[src/rtl/uart_byte_tx.sv]
// 8N1 byte-wide serial transmitter with valid/ready intake and registered outputs.
// Define UART_TX_PARITY_EN to insert an even-parity bit between the data and stop bits.
`timescale 1ns/1ps

module uart_byte_tx #(
    parameter int unsigned CLKS_PER_BIT = 434,
    parameter logic        IDLE_LEVEL   = 1'b1
) (
    input  logic       sclk,
    input  logic       rst_n,
    input  logic [7:0] tx_data,
    input  logic       tx_valid,
    output logic       tx_ready,
    output logic       tx,
    output logic       tx_busy,
    output logic       tx_done
);

    localparam int unsigned BAUD_W = (CLKS_PER_BIT > 1) ? $clog2(CLKS_PER_BIT) : 1;
    localparam logic [BAUD_W-1:0] BAUD_LAST = BAUD_W'(CLKS_PER_BIT - 1);
    localparam logic [BAUD_W-1:0] BAUD_PRE  = BAUD_W'(CLKS_PER_BIT - 2);

`ifdef UART_TX_PARITY_EN
    typedef enum logic [2:0] {S_IDLE, S_START, S_DATA, S_PARITY, S_STOP} state_t;
`else
    typedef enum logic [2:0] {S_IDLE, S_START, S_DATA, S_STOP} state_t;
`endif

    state_t            state_q;
    logic [BAUD_W-1:0] baud_q;
    logic [BAUD_W-1:0] baud_d;
    logic [2:0]        bit_q;
    logic [7:0]        shift_q;
    logic              tx_q;
    logic              ready_q;
    logic              busy_q;
    logic              done_q;
    logic              bit_end;
`ifdef UART_TX_PARITY_EN
    logic              parity_q;
`endif

    always_comb begin
        bit_end = (baud_q == BAUD_LAST);
        baud_d  = bit_end ? '0 : baud_q + 1'b1;
    end

    always_ff @(posedge sclk) begin
        if (!rst_n) begin
            state_q <= S_IDLE;
            baud_q  <= '0;
            bit_q   <= '0;
            shift_q <= '0;
            tx_q    <= IDLE_LEVEL;
            ready_q <= 1'b1;
            busy_q  <= 1'b0;
            done_q  <= 1'b0;
`ifdef UART_TX_PARITY_EN
            parity_q <= 1'b0;
`endif
        end else begin
            case (state_q)
                S_IDLE: begin
                    if (tx_valid && ready_q) begin
                        shift_q <= tx_data;
`ifdef UART_TX_PARITY_EN
                        parity_q <= ^tx_data;
`endif
                        state_q <= S_START;
                        tx_q    <= 1'b0;
                        ready_q <= 1'b0;
                        busy_q  <= 1'b1;
                        baud_q  <= '0;
                        bit_q   <= '0;
                    end
                end
                S_START: begin
                    baud_q <= baud_d;
                    if (bit_end) begin
                        state_q <= S_DATA;
                        tx_q    <= shift_q[0];
                    end
                end
                S_DATA: begin
                    baud_q <= baud_d;
                    if (bit_end) begin
                        // tx is registered, so the next bit is taken from shift_q[1] before the shift lands
                        shift_q <= {1'b0, shift_q[7:1]};
                        if (bit_q == 3'd7) begin
                            bit_q <= '0;
`ifdef UART_TX_PARITY_EN
                            state_q <= S_PARITY;
                            tx_q    <= parity_q;
`else
                            state_q <= S_STOP;
                            tx_q    <= IDLE_LEVEL;
`endif
                        end else begin
                            bit_q <= bit_q + 1'b1;
                            tx_q  <= shift_q[1];
                        end
                    end
                end
`ifdef UART_TX_PARITY_EN
                S_PARITY: begin
                    baud_q <= baud_d;
                    if (bit_end) begin
                        state_q <= S_STOP;
                        tx_q    <= IDLE_LEVEL;
                    end
                end
`endif
                S_STOP: begin
                    baud_q <= baud_d;
                    // done is registered, so it is raised one count early to land in the last stop cycle
                    done_q <= (baud_q == BAUD_PRE);
                    if (bit_end) begin
                        state_q <= S_IDLE;
                        ready_q <= 1'b1;
                        busy_q  <= 1'b0;
                        done_q  <= 1'b0;
                    end
                end
                default: begin
                    state_q <= S_IDLE;
                    tx_q    <= IDLE_LEVEL;
                    ready_q <= 1'b1;
                    busy_q  <= 1'b0;
                    done_q  <= 1'b0;
                end
            endcase
        end
    end

    assign tx_ready = ready_q;
    assign tx       = tx_q;
    assign tx_busy  = busy_q;
    assign tx_done  = done_q;

endmodule
[config.mk]
export PLATFORM = ihp-sg13g2
export DESIGN_NAME = uart_byte_tx
export DESIGN_NICKNAME = d
export VERILOG_FILES = /design/src/rtl/uart_byte_tx.sv
export SDC_FILE = /design/constraint.sdc
export NUM_CORES = 1
export LEC_CHECK = 0
export BUFFER_PORTS_ARGS = -buffer_cell sg13g2_buf_2
export CAP_MARGIN = 20
export CORE_UTILIZATION = 52
export CTS_CLUSTER_DIAMETER = 150
export DETAILED_ROUTE_END_ITERATION = 16
export PLACE_DENSITY_LB_ADDON = 0.05
export SYNTH_ARGS = -nofsm -noshare
export SYNTH_HDL_FRONTEND = slang
export SYNTH_SLANG_ARGS = --single-unit
[constraint.sdc]
create_clock -name sclk -period 1 [get_ports sclk]
set_input_delay 0.2 -clock sclk [delete_from_list [all_inputs] [get_ports sclk]]
set_output_delay 0.2 -clock sclk [all_outputs]
set_load 0.02 [all_outputs]
### Yosys cells after proc, flatten, opt, wreduce, memory -nomap -nowiden

Cells that the tools add are included.
W data, S select, Z words.

* register bits after elaboration: 27
* latch bits: 0
* memory bits (writable): 0
* bits in read-only memories: 0
* bits of input ports: 11
* output and inout port bits: 4
* logic and storage cells: 63
* memories: 0

* add/subtract/negate cells: 2
* $mul: 0
* divide/modulo/power cells: 0
* magnitude comparators: 0
* equal/unequal tests: 11
* shifts and indexed selects: 0
* muxes and demuxes: 28
* bitwise gates (word level): 2
* reduce and logical (&&, ||, !) cells: 12

Operators with widths (count)
* $mux W3: 8
* $eq A9 B9 Y1 const B: 2
* $mux W9: 2
* $pmux W9 S2: 1
* $mux W8: 2
* $pmux W8 S2: 1
* $pmux W3 S4: 1
* $ne A2 B2 Y1 const B: 5
* $add A9 B1 Y9 const B: 1
* $mux W1: 8
* $eq A3 B2 Y1 const B: 2
* $pmux W1 S3: 2
* $pmux W3 S2: 1
* $reduce_and A3 Y1: 2
* $reduce_or A3 Y1: 2
* $reduce_and A5 Y1: 1
* $pmux W1 S4: 1
* $reduce_and A4 Y1: 1
* $reduce_bool A2 Y1: 2
* $add A3 B1 Y3 const B: 1
* $eq A3 B1 Y1 const B: 1
* $eq A3 B3 Y1 const B: 1
* $logic_not A3 Y1: 1
* $not A1 Y1: 2
* other kinds (4): 4

### Logic depth before layout (Yosys ltp)

Gate-level depths: netlist of run 1.

* depth after elaboration: 4
* mapped depth: 7
* gate-level depth less buffers: 5

### Worst setup path after synthesis of run 1

No wires, ideal clock.

* kind: register -> register
* from: reg baud_q[4]
* to: reg tx_q (netlist: tx)
* library setup time: 0.122 ns
* data arrival time: 0.932 ns
* required time: 0.878 ns
* setup slack: -0.054 ns
* stages on the path, launching flop included: 7
* buffers on the path: 1
* period minus slack after synthesis: 1.054 ns
* cell sequence: dfrbpq_1 > and2_2 > and4_1 > buf_8 > nand2_2 > o21ai_1 > mux2_1

* cells in the longest elaborated chain, start to end: 3
* elaborated cells between the ends (all ways): 4
* those cells by class: eq/ne: 3; reduce/logical: 1

RTL lines
* start: declaration: line 30 `logic [BAUD_W-1:0] baud_q;`
* start signal: assignment: line 78 `baud_q <= baud_d;`
* start signal: assignment: line 85 `baud_q <= baud_d;`
* start signal: assignment: line 114 `baud_q <= baud_d;`
* $eq A9 B9 Y1 (*): line 44 `bit_end = (baud_q == BAUD_LAST);`
* $ne A2 B2 Y1 (no line)
* $reduce_and A4 Y1 (no line) (*)
* end signal: assignment: line 81 `tx_q <= shift_q[0];`
* end signal: assignment: line 100 `tx_q <= shift_q[1];`
* end: declaration: line 34 `logic tx_q;`

Mark *: on every way between the ends. The rest lies on a longest branch, timed or not.
A chain may end at the register's enable or synchronous reset.

### Worst setup path after layout of run 1

* from: reg baud_q[4]
* to: reg shift_q[2]

* cells in the longest elaborated chain, start to end: 3

RTL lines
* $eq A9 B9 Y1: line 44
* $ne A2 B2 Y1 (no line)
* $reduce_and A3 Y1 (no line)
* end signal: assignment: line 65 `shift_q <= tx_data;`
* end signal: assignment: line 88 `shift_q <= {1'b0, shift_q[7:1]};`
* end: declaration: line 33 `logic [7:0] shift_q;`

Every way passes these cells.

==> results of run 1 <==
-- layout by cell type, fill, tap and decap left out, drive strengths merged --
master	count
and4	2
buf	69
o21ai	10
a21oi	8
nor4	1
nand2	12
a22oi	4
xor2	3
or3	1
and3	1
a21o	2
inv	9
nor2b	5
xnor2	3
a221oi	8
or2	1
nand3	7
nand2b	3
dfrbpq	26
nor3	9
nor2	24
tiehi	26
mux2	2
nand4	4
and2	11
-- state kept, by name (all words and copies together), names as in the netlist --
name	flops
baud_q	9
tx_done	1
state_q	2
tx_busy	1
tx_ready	1
bit_q	3
shift_q	8
tx	1
-- power by group through the flow --
stage	logic, mW	registers (mW)	clock network, mW
2_1_floorplan	0.129	1.49	0
5_1_grt	0.231	1.48	0.477
3_5_place_dp	0.193	1.49	0
3_3_place_gp	0.188	1.49	0
6_report	0.205	1.48	0.435
4_1_cts	0.194	1.47	0.446
-- logic make-up after synthesis --
family | count (synthesis)
XOR/XNOR | 6
buffers and inverters | 16
AO/OA/AOI/OAI | 32
other | 1
AND/OR/NAND/NOR | 81
flip-flops | 26
multiplexers | 2
-- path summary, 6_finish.rpt --
kind / startpoint / cells after the start / endpoint / slack, ns
setup reg to reg: baud_q[4] / 7 / shift_q[2] / -0.09
hold reg to reg: shift_q[3] / 2 / shift_q[3] / 0.32
setup / recovery: baud_q[4] / 7 / shift_q[2] / -0.09
hold / removal: rst_n / 2 / baud_q[3] / 0.20
-- per-stage QoR --
stage / util / std cells / setup slack (ns) / TNS (ns)
after floorplan: - / 189 / -0.003113 / -0.003113
after global placement: 0.6500 / 232 / -0.04151 / -0.4313
after detailed placement: 0.6500 / 232 / -0.1016 / -1.067
after CTS: 0.6818 / 243 / -0.1052 / -1.087
after global routing: 0.6977 / 251 / -0.1675 / -2.442
final: 0.6977 / 251 / -0.09039 / -1.029
-- area by class of cell --
class | instances | area, um^2
repair buffers | 63 | 549.8
tie cells | 26 | 188.7
multi-input cells | 121 | 1198
clock buffers | 6 | 79.83
clock inverters | 2 | 10.89
flip-flops and latches | 26 | 1283
fillers | 232 | 1452
inverters | 7 | 39.92
-- routing by layer --
| layer | track usage | up-vias |
|---|---|---|
| Metal1 | - | 737 |
| Metal4 | 0 | 0 |
| Metal2 | 0.1732 | 598 |
| Metal3 | 0.09693 | 37 |
| Metal5 | 0 | - |
-- what timing repair did --
item / CTS / global route
pin swaps: 6 / 13
resized for setup: 8 / 11
setup buffers: 3 / 9
setup endpoints to repair: 21 / 23
==> key figures, run 1 <==
Clock network
  – TritonCTS Buffers: 5
  – Worst-path clk slew: 0.05 ns
  – Clock Latency Late Sink: 0.20 ns
  – TritonCTS sink count: 26
  – Hold buffers post-CTS: 0
  – CTS tree: done
  – CTS Buffer Depth: 2
  – # H-tree levels: 2
  – Root Buffer: buf_4

Route
  – Metal4 wire length: 162 um
  – Routed Antenna Nets: 0
  – Metal3 WL: 2010 um
  – Starting DRT DRC Count: 109
  – Vias per cell: 5.466
  – DRC viols: 0
  – Wire per inst: 18.69 um
  – Wl on Metal2: 2517 um
  – Vias post-DR: 1372
  – Pre-antenna DRT Iters: 4
  – Top Layer Used: Metal4
  – Final WL: 4691 um

Timing
  – Max Transition Viols Final: 0
  – Period minus WS final: 1.090 ns
  – Max-fanout violation count: 0
  – Setup slack after layout: -0.09039 ns
  – Worst Tran Pin Value: 0.2374 ns
  – RSZ-0062 raised after global routing: yes
  – Relative slew slack: 0.9053
  – Max Freq: 917.1 MHz
  – Endpoints failing setup: 18
  – Final Hold Fails: 0
  – Period utilisation layout: 1.090
  – Final Skew: 0.008174 ns
  – Final hold slack: 0.2015 ns

GRT
  – Congestion Overflow GR: 0
  – Wire length of the first global-routing pass: 8078 um
  – Initial antenna violation count: 0
  – Vias in the first global route: 1396
  – Largest net degree at the start of global routing: 9
  – GRT Resource Usage Total: 0.06514

Power and ir drop
  – Net switching power figure: 365.6 uW
  – Sequential share of power: 0.698
  – VDD IR-drop max: 3.393 mV
  – P_int: 1.750 mW
  – Logic pwr share: 0.097
  – Net Sw Frac: 0.1728
  – P_leak: 109.2 nW
  – Pwr dens: 631.8 nW/um^2
  – Clock power frac: 0.206
  – Total power draw: 2.116 mW

Synth
  – Mapped Area: 2629 um^2
  – Most frequent cells after synthesis: dfrbpq_1, nor2_1, nand2_1, and2_1, o21ai_1
  – Simple-gate area share of the yosys netlist: 0.2705
  – Top post-synthesis cells by area: dfrbpq_1, nor2_1, a221oi_1, and2_1, o21ai_1
  – Synth top area share: 0.4845
  – Most frequent cell after synthesis: dfrbpq_1
  – XOR/XNOR Fraction of Synth Area: 0.03313
  – Number of synthesized register bits: 26
  – Mux cell area share after synthesis: 0.01380
  – Sequential area share after synthesis: 0.4845
  – Syn avg cell area: 16.03 um^2
  – Compound-Gate Fraction of Synth Area: 0.1331
  – Ys Warns: 1
  – Library cells used by synthesis: 33
  – Cell taking the most area after synthesis: dfrbpq_1
  – Top FF cell, synth: dfrbpq_1
  – Gate count after technology mapping: 164
  – Largest family of logic cells by synthesized area: simple AND/OR/NAND/NOR gates

Place
  – Post-DP HPWL: 3666 um
  – Placed inst area: 3121 um^2
  – Port Buffer Count: 14
  – Gp weighted congestion: 0.4543

Floorplan
  – Tapcell count: 0
  – Chip height: 106.1 um
  – Die area: 11260 um^2
  – CORE AREA: 4801 um^2
  – Core Rows: 18
  – Initial Utilization: 0.5476
  – Die W: 106.1 um
  – Io pins: 15

Worst setup path
  – Worst-path fanout max: 6
  – CP bufs+invs: 2
  – CP Class: reg2reg
  – Worst path cell trace: and2_2, and4_2, buf_1, a21o_2, buf_8, nor2_1, nor3_1
  – Crit path max-delay cell type: and4_2
  – Worst path max stage delay: 0.21 ns
  – Worst Path Required: 1.07 ns
  – Critical Path End Type: flop
  – Worst path top cell family by delay: simple AND/OR/NAND/NOR gates
  – CP Launch Type: flop
  – CP arrival: 1.16 ns

Outcome
  – Status: finished with violations
  – Failing checks: negative setup slack

Cells and area
  – Synth-to-Final Area Change: 27.40%
  – ANT cells: 0
  – Final Cell Area: 3349 um^2
  – Nets: 261
  – Proportion of layout cells with a drive suffix above 1: 0.1952

Job
  – Max Cap Viol: 0

Hold path
  – Min-delay worst type: in2reg
No activity file was read; power rests on OpenSTA's default activity.
==> run 2: changes to the inputs <==
--- a/config.mk
+++ b/config.mk
@@ -6,11 +6,12 @@
 export NUM_CORES = 1
 export LEC_CHECK = 0
 export BUFFER_PORTS_ARGS = -buffer_cell sg13g2_buf_2
-export CAP_MARGIN = 20
+export CAP_MARGIN = 10
 export CORE_UTILIZATION = 52
 export CTS_CLUSTER_DIAMETER = 150
 export DETAILED_ROUTE_END_ITERATION = 16
 export PLACE_DENSITY_LB_ADDON = 0.05
+export REMOVE_ABC_BUFFERS = 1
 export SYNTH_ARGS = -nofsm -noshare
 export SYNTH_HDL_FRONTEND = slang
 export SYNTH_SLANG_ARGS = --single-unit
==> run 2 against run 1 <==
Net effect:
- the flow still finishes with violations (negative setup slack)
- first-iteration DRC count shrank 27%
- combinational power increased by 5%
- cell count decreased by 0.40%
- worst hold slack gained 0.0060 ns
- sequential cell count did not move
- design area is 2.1% higher
- non-clock buffer count unchanged
- utilization up 1.4 points
- clock power is 5.3% lower
==> key figures, run 2 (synthesis results as in run 1) <==
Clock network
  – Clock Latency Late Sink: 0.20 ns (about the same)
  – CTS tree: done
  – Worst-path clk slew: 0.05 ns (about the same)
  – TritonCTS Buffers: 5 (unchanged)
  – # H-tree levels: 2 (unchanged)
  – Root Buffer: buf_4
  – CTS Buffer Depth: 2 (unchanged)
  – TritonCTS sink count: 26 (unchanged)
  – Hold buffers post-CTS: 0 (unchanged)

Power and ir drop
  – P_leak: 102.1 nW (-6.5%)
  – VDD IR-drop max: 4.831 mV (+42%)
  – Pwr dens: 615.5 nW/um^2 (-2.6%)

Job
  – Max Cap Viol: 0 (unchanged)

Cells and area
  – Finished Core Util: 0.7120 (+0.01436)
  – Max FFs per register: 9 (unchanged)
  – Most common cell after layout, fill and taps aside: buf_1
  – Largest registers: baud_q: 9 flops, shift_q: 8 flops, bit_q: 3 flops
  – Multi-input gate area: 1250 um^2 (+4.4%)
  – Most frequent cells in the layout: buf_1, buf_2, tiehi
  – ANT cells: 0 (unchanged)
  – Final Cell Area: 3418 um^2 (+2.1%)
  – Nets: 261 (unchanged)
  – # fillers: 243 (+4.7%)
  – Synth-to-Final Area Change: 30.02%
  – Top reg by flops: baud_q
  – Register area: 1279 um^2 (-0.28%)
  – Proportion of layout cells with a drive suffix above 1: 0.2360 (+0.04078)

Place
  – Port Buffer Count: 14 (unchanged)
  – Post-DP HPWL: 3793 um (+3.5%)
  – Gp weighted congestion: 0.4554 (+0.24%)
  – Placed inst area: 3157 um^2 (+1.2%)
  – Pre-CTS WS: -0.08615 ns (+0.01541 ns)

GRT
  – Vias in the first global route: 1293 (-7.4%)
  – Initial antenna violation count: 0 (unchanged)
  – Wire length of the first global-routing pass: 7891 um (-2.3%)
  – Congestion Overflow GR: 0 (unchanged)
  – GRT Resource Usage Total: 0.06410 (-0.001040)
  – Largest net degree at the start of global routing: 9 (unchanged)

Worst setup path
  – Crit path max-delay cell type: and4_2
  – Worst Path Required: 1.05 ns (-0.02 ns)
  – CP arrival: 1.18 ns (+0.02 ns)
  – Worst path cell trace: and2_2, and4_2, buf_2, a21o_2, buf_8, nor2_1, nor3_1
  – Worst path top cell family by delay: simple AND/OR/NAND/NOR gates
  – Crit. path cell count: 7 (unchanged)
  – CP Class: reg2reg
  – Reg2reg path depth: 7 (unchanged)
  – Critical Path End Type: flop
  – CP bufs+invs: 2 (unchanged)
  – CP Launch Type: flop
  – Worst path max stage delay: 0.21 ns (about the same)
  – Worst-path fanout max: 5 (-1)

Timing
  – Max Freq: 892.5 MHz (-2.7%)
  – Final Skew: 0.005351 ns (-0.002822 ns)
  – RSZ-0062 raised after global routing: yes
  – Worst Tran Pin Value: 0.1746 ns (-0.06273 ns)
  – Final Hold Fails: 0 (unchanged)
  – Setup slack after layout: -0.1204 ns (-0.03002 ns)
  – Relative slew slack: 0.9304 (+0.02502)
  – Period utilisation layout: 1.120 (+0.03002)
  – Endpoints failing setup: 15 (-3)
  – Period minus WS final: 1.120 ns (+0.03002 ns)
  – Total negative setup slack: -0.9541 ns (+0.07536 ns)
  – Final hold slack: 0.2075 ns (+0.005961 ns)
  – Max Transition Viols Final: 0 (unchanged)
  – Max-fanout violation count: 0 (unchanged)

Route
  – Starting DRT DRC Count: 80 (-27%)
  – Wire per inst: 20.66 um (+11%)
  – Vias post-DR: 1410 (+2.8%)
  – Routed Antenna Nets: 0 (unchanged)
  – Final WL: 5166 um (+10%)
  – Vias per cell: 5.640 (+3.2%)
  – Pre-antenna DRT Iters: 4 (unchanged)
  – DRC viols: 0 (unchanged)

Floorplan
  – Io pins: 15 (unchanged)
  – Chip height: 106.1 um (unchanged)
  – CORE AREA: 4801 um^2 (unchanged)
  – Tapcell count: 0 (unchanged)
  – Die area: 11260 um^2 (unchanged)
  – Die W: 106.1 um (unchanged)
  – Initial Utilization: 0.5476 (unchanged)
  – Core Rows: 18 (unchanged)

Outcome
  – Failing checks: negative setup slack
  – Status: finished with violations

Hold path
  – Hold depth: 3 (+1)
  – Min-delay worst type: in2reg
-- run 2: cell types whose count changed in the layout (fill, tap and decap cells not counted), moves of 3 or more --
cell,delta
buf_2,+3
a21oi_1,-4
buf_1,-6
a21oi_2,+4
-- run 2: path summary, 6_finish.rpt --
kind	from	end	slack, ns
worst max-delay path	baud_q[5]	shift_q[5]	-0.12
worst min-delay path	tx_data[7]	shift_q[7]	0.21
worst max register to register	baud_q[5]	shift_q[5]	-0.12
worst min register to register	shift_q[7]	shift_q[7]	0.32
-- run 2: report_power, final --
group	total [mW]	internal [mW]	switching (mW)
Sequential	1.48	1.46	0.0205
Clock	0.412	0.191	0.221
Combinational	0.215	0.0949	0.120
-- run 2: area by class of cell --
cell class,count,share of cell area
clock buffer,5,0.02123
clock inverter,2,0.003185
inverter,7,0.01115
multi-input combinational,121,0.3657
sequential,26,0.3742
tie,26,0.05520
timing repair buffer,63,0.1693
-- run 2: worst reg2reg max path: stages (launching register included) --
cell      delay, ns
dfrbpq_1       0.18
and2_2         0.10
and4_2         0.21
buf_2          0.10
a21o_2         0.13
buf_8          0.09
nor2_1         0.04
nor3_1         0.12
-- run 2: repair_timing --
action,in CTS,in global routing
setup endpoints to repair,19,23
cloned,0,0
pin swaps,11,15
setup buffers,1,8
gates resized for setup,11,17
-- run 2: stage by stage --
| stage | total power [mW] | cells |
|---|---|---|
| final | 2.104 | 250 |
| after global routing | 2.180 | 250 |
| after CTS | 2.099 | 243 |
| after detailed placement | 1.691 | 235 |
| after global placement | 1.684 | 235 |
| after floorplan | 1.601 | 180 |
-- run 2: metal layers --
metal / vias up / global-route usage / wire length (um)
Metal2: 619 / 0.1688 / 2857
Metal4: 0 / 0 / 221
Metal1: 739 / - / -
Metal3: 52 / 0.09660 / 2087
Metal5: - / 0 / 0
